The PDK used here is IHP SG13G2 with a modified .lib file: the timing, capacitance and power values were changed, while the .lef, .gds and wire RC files are unchanged. All results below are for the modified .lib, and differ from what the original PDK gives.

===== config.mk =====
export PLATFORM = ihp-sg13g2
export DESIGN_NAME = ibex_ex_sequencer
export DESIGN_NICKNAME = d
export VERILOG_FILES = /design/src/rtl/ibex_ex_sequencer.sv
export SDC_FILE = /design/constraint.sdc
export NUM_CORES = 1
export LEC_CHECK = 0
export BUFFER_PORTS_ARGS = -buffer_cell sg13g2_buf_2
export CAP_MARGIN = 20
export CELL_PAD_IN_SITES_DETAIL_PLACEMENT = 0
export CELL_PAD_IN_SITES_GLOBAL_PLACEMENT = 1
export CORE_MARGIN = 22
export CORE_UTILIZATION = 40
export CTS_CLUSTER_DIAMETER = 30
export DETAILED_ROUTE_END_ITERATION = 7
export LIB_FILES = /design/modified/sg13g2_stdcell_typ_1p20V_25C.lib
export PLACE_DENSITY_LB_ADDON = 0.1
export REMOVE_ABC_BUFFERS = 1
export SLEW_MARGIN = 0
export SYNTH_ARGS = -nofsm -noshare
export SYNTH_HDL_FRONTEND = slang
export SYNTH_SLANG_ARGS = --single-unit

===== constraint.sdc =====
create_clock -name clk_i -period 4.4 [get_ports clk_i]
set_clock_uncertainty 0.1 [all_clocks]
set_input_delay 0 -clock clk_i [delete_from_list [all_inputs] [get_ports clk_i]]
set_output_delay 0 -clock clk_i [all_outputs]
set_load 0.02 [all_outputs]

===== src/rtl/ibex_ex_sequencer.sv =====
// ibex_ex_sequencer
// ID-side sequencer for the execution block. It issues each instruction to EX
// (multiply/divide enables and the ALU first-cycle flag), owns the two 34-bit
// intermediate-value registers EX iterates on, and captures each finished
// result into a single-entry retirement slot that feeds writeback.
//
// Optional feature: define IBEX_EX_SEQ_WATCHDOG_EN to build a busy watchdog
// that sets a sticky flag once the FSM has stayed in BUSY for MaxCycles
// cycles. Without the macro no counter is built and watchdog_o is 0.
//
// Ports
//   clk_i, rst_ni            clock, asynchronous active-low reset
//   setback_i                synchronous lockstep flush (highest priority)
//   instr_valid_i            ID presents an instruction to EX
//   mult_sel_i, div_sel_i    static multiply/divide decode
//   ex_valid_i, result_ex_i  EX result handshake and data
//   imd_val_we_i/_d_i        intermediate register writes from EX
//   wb_ready_i               writeback drains the retirement slot
//   mult_en_o, div_en_o      dynamic multiply/divide enables to EX
//   alu_instr_first_cycle_o  first EX cycle of the current instruction
//   multdiv_ready_id_o       slot can take a result this cycle
//   imd_val_q_o              intermediate register contents to EX
//   ex_done_o                instruction leaves EX this cycle
//   result_o, result_valid_o retirement slot contents
//   busy_o                   FSM is in BUSY
//   watchdog_o               sticky busy-timeout flag
module ibex_ex_sequencer #(
    parameter int unsigned MaxCycles = 40
) (
    input  logic             clk_i,
    input  logic             rst_ni,
    input  logic             setback_i,
    input  logic             instr_valid_i,
    input  logic             mult_sel_i,
    input  logic             div_sel_i,
    input  logic             ex_valid_i,
    input  logic [31:0]      result_ex_i,
    input  logic [1:0]       imd_val_we_i,
    input  logic [1:0][33:0] imd_val_d_i,
    input  logic             wb_ready_i,
    output logic             mult_en_o,
    output logic             div_en_o,
    output logic             alu_instr_first_cycle_o,
    output logic             multdiv_ready_id_o,
    output logic [1:0][33:0] imd_val_q_o,
    output logic             ex_done_o,
    output logic [31:0]      result_o,
    output logic             result_valid_o,
    output logic             busy_o,
    output logic             watchdog_o
);

    typedef enum logic {
        IDLE = 1'b0,
        BUSY = 1'b1
    } state_e;

    state_e           state_q, state_d;
    logic             result_valid_q, result_valid_d;
    logic [31:0]      result_q, result_d;
    logic [1:0][33:0] imd_val_q, imd_val_d;
    logic             accept;

    // The slot can take a new result if it is empty or being drained now.
    assign multdiv_ready_id_o = ~result_valid_q | wb_ready_i;
    assign accept             = ex_valid_i & multdiv_ready_id_o;

    // Enables follow instr_valid_i, which ID holds high for the whole
    // instruction, so they stay up through BUSY until the result is accepted.
    assign mult_en_o               = instr_valid_i & mult_sel_i & ~setback_i;
    assign div_en_o                = instr_valid_i & div_sel_i & ~setback_i;
    assign alu_instr_first_cycle_o = instr_valid_i & (state_q == IDLE);
    assign ex_done_o               = instr_valid_i & accept & ~setback_i;

    assign busy_o         = (state_q == BUSY);
    assign result_o       = result_q;
    assign result_valid_o = result_valid_q;
    assign imd_val_q_o    = imd_val_q;

    // Next-state logic
    always_comb begin
        state_d = state_q;
        case (state_q)
            IDLE: if (instr_valid_i && !accept) state_d = BUSY;
            // Dropping instr_valid_i in BUSY is an ID flush: back to IDLE.
            BUSY: if (accept || !instr_valid_i) state_d = IDLE;
            default: state_d = IDLE;
        endcase
        if (instr_valid_i && accept) state_d = IDLE;
        if (setback_i)               state_d = IDLE;
    end

    // Retirement slot and intermediate registers
    always_comb begin
        result_d       = result_q;
        result_valid_d = result_valid_q;
        imd_val_d      = imd_val_q;
        if (ex_done_o) begin
            // A capture wins over a same-cycle drain: the slot refills.
            result_d       = result_ex_i;
            result_valid_d = 1'b1;
        end else if (wb_ready_i) begin
            result_valid_d = 1'b0;
        end
        if (setback_i) result_valid_d = 1'b0;
        for (int k = 0; k < 2; k++) begin
            if (imd_val_we_i[k] && !setback_i) imd_val_d[k] = imd_val_d_i[k];
        end
    end

    always_ff @(posedge clk_i or negedge rst_ni) begin
        if (!rst_ni) begin
            state_q        <= IDLE;
            result_q       <= '0;
            result_valid_q <= 1'b0;
            imd_val_q      <= '0;
        end else begin
            state_q        <= state_d;
            result_q       <= result_d;
            result_valid_q <= result_valid_d;
            imd_val_q      <= imd_val_d;
        end
    end

`ifdef IBEX_EX_SEQ_WATCHDOG_EN
    localparam int unsigned CntW = $clog2(MaxCycles + 1);

    logic [CntW-1:0] cnt_q, cnt_d;
    logic            watchdog_q, watchdog_d;

    // Counts cycles spent in BUSY; saturates at MaxCycles so the flag
    // condition stays stable for arbitrarily long stalls.
    always_comb begin
        cnt_d      = cnt_q;
        watchdog_d = watchdog_q;
        if (state_d != BUSY) begin
            cnt_d = '0;
        end else if (state_q == BUSY && cnt_q != CntW'(MaxCycles)) begin
            cnt_d = cnt_q + 1'b1;
        end
        if (cnt_d == CntW'(MaxCycles) && state_d == BUSY) watchdog_d = 1'b1;
        if (setback_i) begin
            cnt_d      = '0;
            watchdog_d = 1'b0;
        end
    end

    always_ff @(posedge clk_i or negedge rst_ni) begin
        if (!rst_ni) begin
            cnt_q      <= '0;
            watchdog_q <= 1'b0;
        end else begin
            cnt_q      <= cnt_d;
            watchdog_q <= watchdog_d;
        end
    end

    assign watchdog_o = watchdog_q;
`else
    assign watchdog_o = 1'b0;
`endif

endmodule

===== ihp-sg13g2_excerpts/config.mk =====
# From ihp-sg13g2/config.mk (excerpt)
# A value set with ?= is a default, which the design's own settings replace.
export DONT_USE_CELLS += \
sg13g2_lgcp_1 \
sg13g2_sighold \
sg13g2_slgcp_1 \
sg13g2_dfrbp_2
export MIN_ROUTING_LAYER    ?= Metal2
export MAX_ROUTING_LAYER    ?= Metal5

===== ihp-sg13g2_excerpts/tech.lef =====
# From ihp-sg13g2/lef/sg13g2_tech.lef (excerpt)
LAYER Metal2
  TYPE ROUTING ;
  DIRECTION VERTICAL ;
  PITCH 0.48 ;
  WIDTH 0.20 ;
END Metal2
LAYER Metal3
  TYPE ROUTING ;
  DIRECTION HORIZONTAL ;
  PITCH 0.42 ;
  WIDTH 0.20 ;
END Metal3
LAYER Metal4
  TYPE ROUTING ;
  DIRECTION VERTICAL ;
  PITCH 0.48 ;
  WIDTH 0.20 ;
END Metal4
LAYER Metal5
  TYPE ROUTING ;
  DIRECTION HORIZONTAL ;
  PITCH 0.42 ;
  WIDTH 0.20 ;
END Metal5
# From ihp-sg13g2/lef/sg13g2_stdcell.lef (excerpt)
SITE CoreSite
  CLASS CORE ;
  SIZE 0.48 BY 3.78 ;
END CoreSite

===== ihp-sg13g2_excerpts/setRC.tcl =====
# From ihp-sg13g2/setRC.tcl (excerpt)
# Resistance in kohm and capacitance in pF, per um of wire. Final timing uses extracted values instead.
set_layer_rc -layer Metal2 -resistance 2.53519E-03 -capacitance 1.69121E-04
set_layer_rc -layer Metal3 -resistance 1.54329E-03 -capacitance 1.82832E-04
set_layer_rc -layer Metal4 -resistance 6.31424E-04 -capacitance 1.66454E-04
set_layer_rc -layer Metal5 -resistance 6.84051E-04 -capacitance 8.57431E-05
set_wire_rc -signal -resistance 2.07259E-03 -capacitance 1.73072E-04
set_wire_rc -clock -resistance 2.48603E-03 -capacitance 1.44812E-04

===== ihp-sg13g2_excerpts/modified/cells.lib =====
/* modified .lib: these are not the original PDK's values */
/* Excerpt of the modified library that the flow read. It holds, for a selection of cell families,
   the type with the most total area after synthesis of run 1. It also covers part of the worst
   setup path after layout of run 1. Delay tables are given for some arcs of that path, cut to the
   rows and columns near its slews and loads. Further tables are examples, with their first few
   index points only. Other cells, attributes and tables are omitted. */
/* /design/modified/sg13g2_stdcell_typ_1p20V_25C.lib (modified) */
library (sg13g2_stdcell_typ_1p20V_25C) {
  delay_model : table_lookup;
  capacitive_load_unit (1,pf);
  leakage_power_unit : "1pW";
  time_unit : "1ns";
  voltage_unit : "1V";
  nom_voltage : 1.2;
  power_lut_template (POWER_7x7ds1) {
    variable_1 : input_transition_time;
    variable_2 : total_output_net_capacitance;
  }
  lu_table_template (TIMING_DELAY_7x7ds1) {
    variable_1 : input_net_transition;
    variable_2 : total_output_net_capacitance;
  }
  power_lut_template (passive_POWER_7x1ds1) {
    variable_1 : input_transition_time;
  }
  cell (sg13g2_a21oi_1) {
    area : 9.072;
    cell_leakage_power : 99.595;
    pin (Y) {
      direction : "output";
      function : "!((A1*A2)+B1)";
      timing () {
        related_pin : "A1";
        timing_sense : negative_unate;
        timing_type : combinational;
        cell_rise (TIMING_DELAY_7x7ds1) {
          index_1 ("0.0186, 0.0966");
          index_2 ("0.001, 0.0234");
          values ( \
            "0.0628597, 0.239462", \
            "0.0973481, 0.282957" \
          );
        }
      }
    }
    pin (A1) {
      direction : "input";
      capacitance : 0.00268239;
    }
    pin (A2) {
      direction : "input";
      capacitance : 0.00271405;
    }
    pin (B1) {
      direction : "input";
      capacitance : 0.00256168;
    }
  }
  cell (sg13g2_and2_1) {
    area : 9.072;
    cell_leakage_power : 122.473;
    pin (X) {
      direction : "output";
      function : "(A*B)";
      timing () {
        related_pin : "A";
        timing_sense : positive_unate;
        timing_type : combinational;
        cell_rise (TIMING_DELAY_7x7ds1) {
          index_1 ("0.0186, 0.0966, 0.174");
          index_2 ("0.001, 0.0234");
          values ( \
            "0.0841978, 0.171554", \
            "0.125079, 0.213671", \
            "0.151906, 0.241548" \
          );
        }
      }
    }
    pin (A) {
      direction : "input";
      capacitance : 0.00190692;
    }
    pin (B) {
      direction : "input";
      capacitance : 0.00190209;
    }
  }
  cell (sg13g2_buf_1) {
    area : 7.2576;
    pin (X) {
      direction : "output";
      function : "A";
      timing () {
        related_pin : "A";
        timing_sense : positive_unate;
        timing_type : combinational;
        cell_fall (TIMING_DELAY_7x7ds1) {
          index_1 ("0.0186, 0.0966, 0.174");
          index_2 ("0.001, 0.0234, 0.039");
          values ( \
            "0.0985458, 0.201756, 0.266987", \
            "0.15985, 0.265794, 0.331149", \
            "0.197137, 0.305678, 0.371236" \
          );
        }
      }
    }
    pin (A) {
      direction : "input";
      capacitance : 0.00210495;
    }
  }
  cell (sg13g2_buf_16) {
    area : 45.36;
    cell_leakage_power : 1219.14;
    pin (X) {
      direction : "output";
      function : "A";
      internal_power () {
        related_pin : "A";
        rise_power (POWER_7x7ds1) {
          index_1 ("0.0186, 0.0966");
          index_2 ("0.001, 0.3744");
          values ( \
            "0.0498083, 0.0554284", \
            "0.0490251, 0.0529259" \
          );
        }
      }
    }
    pin (A) {
      direction : "input";
      capacitance : 0.0158564;
    }
  }
  cell (sg13g2_buf_2) {
    area : 9.072;
    pin (X) {
      direction : "output";
      function : "A";
      timing () {
        related_pin : "A";
        timing_sense : positive_unate;
        timing_type : combinational;
        cell_rise (TIMING_DELAY_7x7ds1) {
          index_1 ("0.0186, 0.0966");
          index_2 ("0.001, 0.0468");
          values ( \
            "0.104848, 0.235998", \
            "0.174861, 0.308032" \
          );
        }
        cell_fall (TIMING_DELAY_7x7ds1) {
          index_1 ("0.6408, 1.263, 2.5074");
          index_2 ("0.001, 0.0468");
          values ( \
            "0.37469, 0.520896", \
            "0.477523, 0.651409", \
            "0.605085, 0.816711" \
          );
        }
      }
    }
    pin (A) {
      direction : "input";
      capacitance : 0.00243591;
    }
  }
  cell (sg13g2_dfrbpq_1) {
    area : 48.9888;
    cell_leakage_power : 581.988;
    pin (Q) {
      direction : "output";
      function : "IQ";
      timing () {
        related_pin : "CLK";
        timing_sense : non_unate;
        timing_type : rising_edge;
        cell_fall (TIMING_DELAY_7x7ds1) {
          index_1 ("0.0186, 0.0966");
          index_2 ("0.001, 0.0234");
          values ( \
            "0.299313, 0.405689", \
            "0.372274, 0.478895" \
          );
        }
      }
    }
    pin (CLK) {
      direction : "input";
      capacitance : 0.0026312;
      internal_power () {
        rise_power (passive_POWER_7x1ds1) {
          index_1 ("0.0186, 0.0966, 0.174");
          values ( \
            "0.00938978, 0.00906142, 0.00908386" \
          );
        }
      }
    }
    pin (D) {
      direction : "input";
      capacitance : 0.00134864;
    }
    pin (RESET_B) {
      direction : "input";
      capacitance : 0.00483233;
    }
    ff (IQ,IQN) {
      clear : "RESET_B'";
      clocked_on : "CLK";
      next_state : "D";
    }
  }
  cell (sg13g2_inv_1) {
    area : 5.4432;
    cell_leakage_power : 45.9923;
    pin (Y) {
      direction : "output";
      function : "!(A)";
      timing () {
        related_pin : "A";
        timing_sense : negative_unate;
        timing_type : combinational;
        cell_rise (TIMING_DELAY_7x7ds1) {
          index_1 ("0.0966, 0.174");
          index_2 ("0.001, 0.0234");
          values ( \
            "0.0685134, 0.219092", \
            "0.08507, 0.276972" \
          );
        }
      }
    }
    pin (A) {
      direction : "input";
      capacitance : 0.00235131;
    }
  }
  cell (sg13g2_mux2_1) {
    area : 18.144;
    cell_leakage_power : 206.925;
    pin (X) {
      direction : "output";
      function : "(!S*A0)+(S*A1)";
      timing () {
        related_pin : "A0";
        timing_sense : positive_unate;
        timing_type : combinational;
        cell_rise (TIMING_DELAY_7x7ds1) {
          index_1 ("0.0186, 0.0966");
          index_2 ("0.001, 0.0234, 0.039");
          values ( \
            "0.150859, 0.28571, 0.370472", \
            "0.218673, 0.354159, 0.439105" \
          );
        }
      }
      internal_power () {
        related_pin : "S";
        rise_power (POWER_7x7ds1) {
          index_1 ("0.0186, 0.0966");
          index_2 ("0.001, 0.0234, 0.039");
          values ( \
            "0.00717065, 0.00747132, 0.00749305", \
            "0.00709849, 0.00738392, 0.00743005" \
          );
        }
      }
    }
    pin (A0) {
      direction : "input";
      capacitance : 0.00278055;
    }
    pin (A1) {
      direction : "input";
      capacitance : 0.00288461;
    }
    pin (S) {
      direction : "input";
      capacitance : 0.00505031;
    }
  }
  cell (sg13g2_nand2b_2) {
    area : 14.5152;
    cell_leakage_power : 164.265;
    pin (Y) {
      direction : "output";
      function : "!(!A_N*B)";
      timing () {
        related_pin : "B";
        timing_sense : negative_unate;
        timing_type : combinational;
        cell_rise (TIMING_DELAY_7x7ds1) {
          index_1 ("0.0186, 0.0966");
          index_2 ("0.001, 0.0468");
          values ( \
            "0.0402846, 0.172154", \
            "0.0769459, 0.257172" \
          );
        }
      }
    }
    pin (A_N) {
      direction : "input";
      capacitance : 0.00167176;
    }
    pin (B) {
      direction : "input";
      capacitance : 0.0042679;
    }
  }
  cell (sg13g2_nand3_1) {
    area : 9.072;
    pin (Y) {
      direction : "output";
      function : "!(A*B*C)";
      timing () {
        related_pin : "B";
        timing_sense : negative_unate;
        timing_type : combinational;
        cell_fall (TIMING_DELAY_7x7ds1) {
          index_1 ("0.0186, 0.0966, 0.174");
          index_2 ("0.001, 0.0234, 0.039");
          values ( \
            "0.106096, 0.3754, 0.560472", \
            "0.157809, 0.443899, 0.629905", \
            "0.191909, 0.506676, 0.695929" \
          );
        }
      }
    }
    pin (A) {
      direction : "input";
      capacitance : 0.00218863;
    }
    pin (B) {
      direction : "input";
      capacitance : 0.00228721;
    }
    pin (C) {
      direction : "input";
      capacitance : 0.00226417;
    }
  }
  cell (sg13g2_nor2b_1) {
    area : 9.072;
    cell_leakage_power : 153.704;
    pin (Y) {
      direction : "output";
      function : "!(A+!B_N)";
      timing () {
        related_pin : "A";
        timing_sense : negative_unate;
        timing_type : combinational;
        cell_rise (TIMING_DELAY_7x7ds1) {
          index_1 ("0.0186, 0.0966, 0.174");
          index_2 ("0.001, 0.0234");
          values ( \
            "0.0526298, 0.250451", \
            "0.0867986, 0.303006", \
            "0.105218, 0.352835" \
          );
        }
      }
    }
    pin (A) {
      direction : "input";
      capacitance : 0.00283578;
    }
    pin (B_N) {
      direction : "input";
      capacitance : 0.00219795;
    }
  }
  cell (sg13g2_o21ai_1) {
    area : 9.072;
    cell_leakage_power : 84.8488;
    pin (Y) {
      direction : "output";
      function : "!((A1+A2)*B1)";
      timing () {
        related_pin : "A1";
        timing_sense : negative_unate;
        timing_type : combinational;
        cell_rise (TIMING_DELAY_7x7ds1) {
          index_1 ("0.0186, 0.0966");
          index_2 ("0.001, 0.0234, 0.039");
          values ( \
            "0.0995938, 0.333204, 0.493166", \
            "0.142069, 0.381488, 0.541871" \
          );
        }
      }
    }
    pin (A1) {
      direction : "input";
      capacitance : 0.0030344;
    }
    pin (A2) {
      direction : "input";
      capacitance : 0.00300654;
    }
    pin (B1) {
      direction : "input";
      capacitance : 0.00288867;
    }
  }
  cell (sg13g2_tielo) {
    area : 7.2576;
    cell_leakage_power : 48.0138;
    pin (L_LO) {
      direction : "output";
      function : "0";
    }
  }
}

Results with the modified .lib:
; After elaboration in Yosys (flattened, before gate mapping)
; Cells that the tools add are included.
[classes]
n_mux = 8
bitwise_logic = 12
reduce_logical = 9
[op_table]
columns = operator, count
row1 = bitwise AND 1 bit, 8
row2 = 2-to-1 mux 1 bit, 7
row3 = logical AND 1 bit, 4
row4 = logical NOT 1 bit, 3
row5 = NOT 1 bit, 3
row6 = nonzero test 3 bit, 1
row7 = case mux 1 bit (2 select lines), 1
row8 = logical OR 1 bit, 1
row9 = OR 1 bit, 1
[word_totals]
register_bits = 102
input_bits = 110
output_inout_bits = 108
wordCells = 34

; Depth between registers and ports, before layout
; Gate-level depths: netlist of run 1.
[depth]
depth_word = 9
mapped_depth = 5
mapped_depth_nobuf = 3

; Worst setup path after synthesis of run 1
; OpenSTA, ideal clock, no wires.
[synth_path]
kind = register -> register
startpoint = register result_valid_q, in the netlist result_valid_o
endpoint = register result_q[10], in the netlist result_o[10]
setup_time_ns = 0.262
arrival_ns = 1.731
required_time_ns = 4.038
path_slack_ns = 2.307
path_stages_with_launch = 6
synth_period_minus_slack_ns = 2.093
path_cell_list = dfrbpq_1 nand2b_2 nand3_1 buf_8 buf_16 mux2_1
[synth_between]
elab_chain_cells = 5
[synth_lines]
columns = element, line_no
row1 = start: declaration, 59  ; logic result_valid_q, result_valid_d;
row2 = start signal: assignment, 120  ; result_valid_q <= result_valid_d;
row3 = NOT 1 bit, 65  ; assign multdiv_ready_id_o = ~result_valid_q | wb_ready_i;
row4 = OR 1 bit, 65
row5 = net multdiv_ready_id_o, 44  ; output logic multdiv_ready_id_o,
row6 = bitwise AND 1 bit, 66  ; assign accept = ex_valid_i & multdiv_ready_id_o;
row7 = bitwise AND 1 bit (2 in series), 73  ; assign ex_done_o = instr_valid_i & accept & ~setback_i;
row8 = end signal: assignment, 119  ; result_q <= result_d;
row9 = end: declaration, 60  ; logic [31:0] result_q, result_d;
; The timed path passes the listed nets, and every way through them passes these cells.
; A chain may end at the register's enable or synchronous reset.

; Worst setup path after layout of run 1
[layout_path]
startpoint = register result_valid_q, in the netlist result_valid_o
endpoint = output ex_done_o
[layout_between]
elab_chain_cells = 5
[layout_lines]
columns = element, line_no
row1 = NOT 1 bit, 65
row2 = OR 1 bit, 65
row3 = bitwise AND 1 bit, 66
row4 = bitwise AND 1 bit (2 in series), 73
row5 = end: declaration, 46  ; output logic ex_done_o,
; Every way passes these cells.

; Cells and area after synthesis of run 1, for the excerpt's cell types
[synth_cell_usage]
columns = cell, count, area_um2
row1 = dfrbpq_1, 102, 4996.9
row2 = mux2_1, 96, 1741.8
row3 = buf_16, 3, 136.1
row4 = buf_2, 8, 72.6
row5 = nor2b_1, 3, 27.2
row6 = and2_1, 2, 18.1
row7 = nand2b_2, 1, 14.5
row8 = inv_1, 2, 10.9
row9 = a21oi_1, 1, 9.1
row10 = nand3_1, 1, 9.1
row11 = o21ai_1, 1, 9.1
row12 = buf_1, 1, 7.3
row13 = tielo, 1, 7.3
row14 = types not in the excerpt (3), 6, 116.1
row15 = total, 228, 7176.0

; Worst setup path after layout of run 1, arc by arc
; Loads are pin plus wire capacitance. Wire resistance can move a delay away from a plain table lookup.
[layout_path_start]
kind = register -> output
launch_clock_arrival_ns = 0.6612
[layout_arcs]
columns = cell, arc, edges, input_wire_delay_ns, input_slew_ns, fanout, load_pF, arc_delay_ns, out_arrival_ns
row1 = dfrbpq_1, CLK->Q, rise->fall, 0.0000, 0.0767, 2, 0.0102, 0.3976, 1.0588
row2 = nand2b_2, B->Y, fall->rise, 0.0001, 0.0776, 4, 0.0176, 0.1292, 1.1881
row3 = nand3_1, B->Y, rise->fall, 0.0002, 0.1072, 6, 0.0387, 0.6345, 1.8227
row4 = buf_2, A->X, fall->fall, 0.0012, 0.6614, 8, 0.0322, 0.4778, 2.3017
row5 = buf_1, A->X, fall->fall, 0.0004, 0.1477, 4, 0.0229, 0.2897, 2.5918
row6 = inv_1, A->Y, fall->rise, 0.0001, 0.1485, 1, 0.0031, 0.0965, 2.6884
row7 = buf_2, A->X, rise->rise, 0.0000, 0.0772, 1, 0.0237, 0.2230, 2.9114
[layout_path_end]
arrival_ns = 2.9117
required_time_ns = 4.3000
path_slack_ns = 1.3883

Results with the modified .lib:
==> results.sh, run 1 <==
export IMPL_cp_arrival_ps=2910
export IMPL_yosys_top_cells_area="dfrbpq_1 (70%), mux2_1 (24%), buf_16 (1.9%), mux2_2 (1.1%), buf_2 (1.0%)"
export IMPL_tightest_slew_ps=661
export IMPL_p_leak_nw=439
export IMPL_row_count=35
export IMPL_cpMaxStageDelayCell="nand3_1"
export IMPL_antenna_found_initial=0
export IMPL_fillers=810
export IMPL_drc_errors=0
export IMPL_cp_common_cell="buf_2"
export IMPL_finalSetupTns_ps=0
export IMPL_grt_ovfl_total=0
export IMPL_register_area_um2=5000
export IMPL_crit_path_end_kind="output port"
export IMPL_clk_transition_reported_paths_ps=80
export IMPL_die_y_um=178
export IMPL_yosysWarnings=1
export IMPL_p_per_area_nw_per_um2=179
export IMPL_rsz0062_at_grt="no"
export IMPL_grtUsageTotal=0.0787
export IMPL_hold_viol_final=0
export IMPL_status="complete, but fails checks"
export IMPL_nets=705
export IMPL_cts_sinks=102
export IMPL_drt_metal2_wl_mm=10.4
export IMPL_drt_iter0_drc=96
export IMPL_top_layer="Metal4"
export IMPL_drv_fanout=1
export IMPL_syn_area_um2=7180
export IMPL_synth_largest_area_cell="dfrbpq_1"
export IMPL_cap_violations=0
export IMPL_drive_gt1_frac=0.418
export IMPL_clkLatencyLatePin_ps=660
export IMPL_antenna_left=0
export IMPL_first_pass_iters=4
export IMPL_setup_violations=0
export IMPL_post_dp_hpwl_mm=14.1
export IMPL_critical_path_max_fanout=8
export IMPL_cts_tree="done"
export IMPL_insertedDiodeCount=0
export IMPL_synth_seq_area_share=0.696
export IMPL_crit_path_cell_trace="nand2b_2 > nand3_1 > buf_2 > buf_1 > inv_1 > buf_2"
export IMPL_area_delta_synth_final_pct=59.7
export IMPL_gp_congestion=0.594
export IMPL_required_ps=4300
export IMPL_taps=0
export IMPL_postCtsSetupRepairBufs=0
export IMPL_wl_metal3_mm=8.22
export IMPL_htreeDepth=4
export IMPL_wl_metal4_um=141
export IMPL_synth_seq_cells=102
export IMPL_fin_crit_sh=0.684
export IMPL_power_w=0.00205
export IMPL_cts_root_buf="buf_4"
export IMPL_violations="fanout limit"
export IMPL_cts_buffer_depth=2
export IMPL_ioPinCount=218
export IMPL_ys_types=16
export IMPL_avgSynthCellArea_um2=31.5
export IMPL_numCtsBuffers=17
export IMPL_relSlewSlack=0.736
export IMPL_critPathLaunchType="flip-flop"
export IMPL_vias_per_cell=5.15
export IMPL_wirelength_mm=18.8
export IMPL_numPortBuffers=216
export IMPL_core_area_um2=17700
export IMPL_die_x_um=178
export IMPL_vias=3103
export IMPL_path_class="reg2out"
export IMPL_cts_resized=0
export IMPL_synthCells=228
export IMPL_yosys_area_top_type_share=0.696
export IMPL_drv_slew=0
export IMPL_grt_pass1_wl_mm=26.9
export IMPL_multi_input_area_um2=1920
export IMPL_die_area_um2=31700
export IMPL_hold_buffers=101
export IMPL_worstHoldPathType="in2reg"
export IMPL_vdd_drop_max_v=0.00214
export IMPL_grt_pass1_vias=3545
export IMPL_start_util=0.406
export IMPL_max_freq_mhz=332
export IMPL_avgRoutedWirePerCell_um=31.1
export IMPL_period_minus_slack_ps=3010
export IMPL_grt_max_degree=17
export IMPL_slowest_delay_ps=630
## worst max-delay path, delay by kind of cell (launching register included)
| kind | cells | cell delay (ps) |
|---|---|---|
| buffers and inverters | 4 | 1090 |
| and+or+nand+nor | 2 | 760 |
| DFF | 1 | 400 |
## cells in the final DEF (no fill, tap or decap), drive strengths merged, types with 2 or more instances in the layout
| master | Yosys | final |
|---|---|---|
| and2 | 2 | 2 |
| buf | 13 | 275 |
| dfrbpq | 102 | 102 |
| dlygate4sd3 | 0 | 113 |
| inv | 2 | 2 |
| mux2 | 100 | 100 |
| nor2b | 4 | 4 |
## worst paths after layout
path,cells past startpoint,end,from,slack (ps)
max,6,ex_done_o,result_valid_o,1390
min,4,imd_val_q_o[56],imd_val_we_i[1],240
max reg2reg,5,result_o[15],result_valid_o,1620
min reg2reg,1,result_o[3],result_o[3],570
max in group asynchronous,5,imd_val_q_o[17],rst_ni,2280
min in group asynchronous,2,imd_val_q_o[63],rst_ni,380
## cells in the mapped netlist
| library cell | number |
|---|---|
| o21ai_1 | 1 |
| nand3_1 | 1 |
| tielo | 1 |
| buf_2 | 8 |
| dfrbpq_1 | 102 |
| nor2b_1 | 3 |
| mux2_1 | 96 |
| buf_1 | 1 |
| inv_1 | 2 |
| mux2_2 | 4 |
| a21oi_1 | 1 |
| nand2b_2 | 1 |
| and2_1 | 2 |
| buf_8 | 1 |
| nor2b_2 | 1 |
| buf_16 | 3 |
## sequential cells by signal, indices dropped and copies added (netlist names)
| register | cells |
|---|---|
| imd_val_q_o | 68 |
| result_valid_o | 1 |
| result_o | 32 |
| busy_o | 1 |
## routing by layer
layer   up-vias  global-route usage
Metal1     1621                   -
Metal2     1458               0.201
Metal3       24               0.122
Metal4        0            0.000871
Metal5        -                   0
## power by group
group | switching [W] | internal [W]
logic | 0.000201 | 0.000175
registers | 0.0000470 | 0.00120
clock network | 0.000210 | 0.000222
total | 0.000458 | 0.00159
## per-stage QoR
stage | setup WS, ps | utilization | cell area [um2] | hold slack [ps] | cells
2_1_floorplan | 231 | - | 6940 | 21.1 | 215
3_3_place_gp | 1740 | 0.517 | 9130 | 172 | 463
3_5_place_dp | 1610 | 0.517 | 9130 | 176 | 463
4_1_cts | 1290 | 0.638 | 11300 | -379 | 591
5_1_grt | 1100 | 0.649 | 11500 | 192 | 603
6_report | 1390 | 0.649 | 11500 | 243 | 603
## cell families after synthesis
| group | count (synthesis) | synth area share |
|---|---|---|
| buf+inv | 15 | 0.0349 |
| mux | 100 | 0.254 |
| flops | 102 | 0.696 |
| other cells | 1 | 0.00101 |
| compound gates | 2 | 0.00253 |
| simple gates | 8 | 0.0114 |
## cell type report
cell class                      instances  area share
Sequential cell                       102       0.436
Multi-Input combinational cell        110       0.168
Tie cell                                1    0.000633
Timing Repair Buffer                  361       0.353
Inverter                                2    0.000950
Clock buffer                           27      0.0421
Note: power is estimated with default switching activity, not from simulation.
==> inputs of run 2 (changes only) <==
--- a/config.mk
+++ b/config.mk
@@ -5,12 +5,13 @@
 export SDC_FILE = /design/constraint.sdc
 export NUM_CORES = 1
 export LEC_CHECK = 0
+export ABC_AREA = 1
 export BUFFER_PORTS_ARGS = -buffer_cell sg13g2_buf_2
 export CAP_MARGIN = 20
 export CELL_PAD_IN_SITES_DETAIL_PLACEMENT = 0
 export CELL_PAD_IN_SITES_GLOBAL_PLACEMENT = 1
 export CORE_MARGIN = 22
-export CORE_UTILIZATION = 40
+export CORE_UTILIZATION = 36
 export CTS_CLUSTER_DIAMETER = 30
 export DETAILED_ROUTE_END_ITERATION = 7
 export LIB_FILES = /design/modified/sg13g2_stdcell_typ_1p20V_25C.lib
==> constraint.sdc (replaced) <==
create_clock -name clk_i -period 2.9 [get_ports clk_i]
set_clock_uncertainty 0.1 [all_clocks]
set_input_delay 0 -clock clk_i [delete_from_list [all_inputs] [get_ports clk_i]]
set_output_delay 0 -clock clk_i [all_outputs]
set_load 0.02 [all_outputs]
Results with the modified .lib:
==> results.sh, run 2 <==
export IMPL_violations="fanout limit"
export IMPL_clk_transition_reported_paths_ps=60
export IMPL_clkLatencyLatePin_ps=580
export IMPL_wirelength_mm=21.3
export IMPL_insertedDiodeCount=0
export IMPL_finalSetupTns_ps=0
export IMPL_post_dp_hpwl_mm=16.4
export IMPL_syn_area_um2=7690
export IMPL_ys_flop_type="dfrbpq_1"
export IMPL_antenna_left=0
export IMPL_hold_depth=5
export IMPL_synth_seq_cells=102
export IMPL_cts_sinks=102
export IMPL_die_y_um=190
export IMPL_crit_path_cell_trace="a21oi_2 > and2_1 > buf_2 > buf_2 > a21oi_1 > dlygate4sd3_1"
export IMPL_rsz0062_at_grt="no"
export IMPL_metal4_usage=0.00112
export IMPL_critical_path_max_fanout=8
export IMPL_synth_seq_area_share=0.650
export IMPL_avgSynthCellArea_um2=17.2
export IMPL_antenna_found_initial=0
export IMPL_drive_gt1_frac=0.299
export IMPL_final_cell_mix="buf_2 (230), a21oi_1 (132), dlygate4sd3_1 (113)"
export IMPL_die_area_um2=36200
export IMPL_area_delta_synth_final_pct=61.8
export IMPL_cts_root_buf="buf_8"
export IMPL_crit_family="buffers and inverters"
export IMPL_drc_errors=0
export IMPL_vdd_drop_max_v=0.00456
export IMPL_hold_start="imd_val_we_i[1]"
export IMPL_cp_common_cell="buf_2"
export IMPL_gp_congestion=0.607
export IMPL_nets=935
export IMPL_taps=0
export IMPL_cpMaxStageDelayCell="dlygate4sd3_1"
export IMPL_drv_slew=0
export IMPL_ys_types=13
export IMPL_post_route_util=0.594
export IMPL_tightest_slew_ps=434
export IMPL_grt_pass1_wl_mm=32.0
export IMPL_r2r_cells=6
export IMPL_yosys_area_top_type_share=0.650
export IMPL_synth_largest_area_cell="dfrbpq_1"
export IMPL_worstPathBufferInverterCount=3
export IMPL_reg2reg_to="result_o[13]"
export IMPL_p_leak_nw=559
export IMPL_yosysWarnings=1
export IMPL_grt_max_degree=17
export IMPL_cts_buffer_depth=2
export IMPL_drt_iter0_drc=154
export IMPL_cts_tree="done"
export IMPL_first_pass_iters=4
export IMPL_required_ps=3150
export IMPL_synthMostInstantiatedCell="a21oi_1"
export IMPL_numPortBuffers=216
export IMPL_yosys_top_cells_area="dfrbpq_1 (65%), a21oi_1 (16%), inv_1 (7.4%), nor2_1 (6.7%), buf_8 (1.8%)"
export IMPL_p_per_area_nw_per_um2=271
export IMPL_cap_violations=0
export IMPL_worstHoldPathType="in2reg"
export IMPL_grt_ovfl_total=0
export IMPL_slowest_delay_ps=750
export IMPL_avgRoutedWirePerCell_um=25.6
export IMPL_grt_use_metal2=0.204
export IMPL_max_freq_mhz=378
export IMPL_htreeDepth=4
export IMPL_grt_busiest_layer="Metal2"
export IMPL_core_area_um2=21000
export IMPL_die_x_um=190
export IMPL_path_class="reg2reg"
export IMPL_ys_top_cells_by_count="a21oi_1 (132), inv_1 (104), dfrbpq_1 (102)"
export IMPL_crit_path_end_kind="flip-flop"
export IMPL_mostFrequentLayoutCell="buf_2"
export IMPL_grtUsageTotal=0.0801
export IMPL_drv_fanout=1
export IMPL_cp_arrival_ps=2900
export IMPL_hold_viol_final=0
export IMPL_critPathLaunchType="flip-flop"
export IMPL_drt_metal2_wl_mm=11.6
export IMPL_vias=4114
export IMPL_path_depth=6
export IMPL_worstReg2RegStart="result_valid_o"
export IMPL_numCtsBuffers=17
export IMPL_start_util=0.367
export IMPL_vias_per_cell=4.94
export IMPL_synthCells=446
export IMPL_r2r_slack_ps=250
export IMPL_period_minus_slack_ps=2650
export IMPL_metal3_usage=0.124
export IMPL_min_to="imd_val_q_o[56]"
export IMPL_setup_violations=0
export IMPL_wl_metal3_mm=9.40
export IMPL_fin_crit_sh=0.913
export IMPL_relSlewSlack=0.827
export IMPL_grt_pass1_vias=4417
export IMPL_largest_reg_flops=68
export IMPL_ioPinCount=218
export IMPL_wl_metal4_um=337
export IMPL_status="complete, but fails checks"
export IMPL_row_count=38
export IMPL_postCtsSetupRepairBufs=0
run 2: cell types whose count changed after synthesis, moves of 5 or more:
cell	previous run	this run
inv_1	2	104
nor2_1	0	71
buf_2	8	15
buf_8	1	6
a21oi_1	1	132
mux2_1	96	0
buf_1	1	6
run 2: what timing repair did:
item / CTS / global route
endpoints found under the setup margin: 0 / 2
hold endpoints to repair: 101 / 0
resized for setup: 0 / 1
hold buffers: 113 / 0
run 2: cell type report:
cell class / count / area [um2]
Fill cell: 1094 / 8520
Clock buffer: 27 / 840
Multi-Input combinational cell: 212 / 1800
Sequential cell: 102 / 5000
Tie cell: 1 / 7.26
Timing Repair Buffer: 387 / 4230
Inverter: 104 / 566
run 2: metal layers:
metal / part of all wire / vias up
Metal5: 0 / -
Metal4: 0.016 / 0
Metal3: 0.44 / 50
Metal2: 0.54 / 1844
Metal1: - / 2220
run 2: worst max-delay path by stage:
| stage | startpoint | endpoint | slack [ps] |
|---|---|---|---|
| after global routing | result_valid_o | result_o[13] | 60 |
| after global placement | instr_valid_i | result_o[10] | 900 |
| after floorplan | imd_val_we_i[0] | imd_val_q_o[0] | 290 |
| after CTS | result_valid_o | result_o[17] | 150 |
| final | result_valid_o | result_o[13] | 250 |
| after detailed placement | setback_i | result_o[3] | 810 |
run 2: kinds of logic (layout without fill, tap and decap cells):
logic type,count (synthesis),in the layout,share of synthesized area
compound gates,133,133,0.158
flops,102,102,0.650
buf+inv,131,518,0.115
other cells,1,1,0.000944
simple gates,79,79,0.0764
run 2: per-stage QoR:
| stage | area [um2] | hold WS, ps | setup WS [ps] | cells | total power [W] |
|---|---|---|---|---|---|
| CTS | 12400 | 35.2 | 152 | 833 | 0.00340 |
| finish | 12400 | 67.0 | 252 | 833 | 0.00337 |
| detailed placement | 9760 | 207 | 809 | 693 | 0.00231 |
| floorplan | 7370 | 27.8 | 285 | 419 | 0.00207 |
| global route | 12400 | 69.0 | 63.4 | 833 | 0.00352 |
| global placement | 9760 | 204 | 899 | 693 | 0.00230 |
run 2: worst reg2reg max path: stages, from the launching register on:
cell	delay, ps
dfrbpq_1	400
a21oi_2	160
and2_1	260
buf_2	320
buf_2	300
a21oi_1	120
dlygate4sd3_1	750
run 2: power by group:
group | internal, W | switching [W] | total [W]
Sequential | 0.00176 | 0.0000659 | 0.00183
Clock | 0.000622 | 0.000387 | 0.00101
Combinational | 0.000218 | 0.000317 | 0.000535
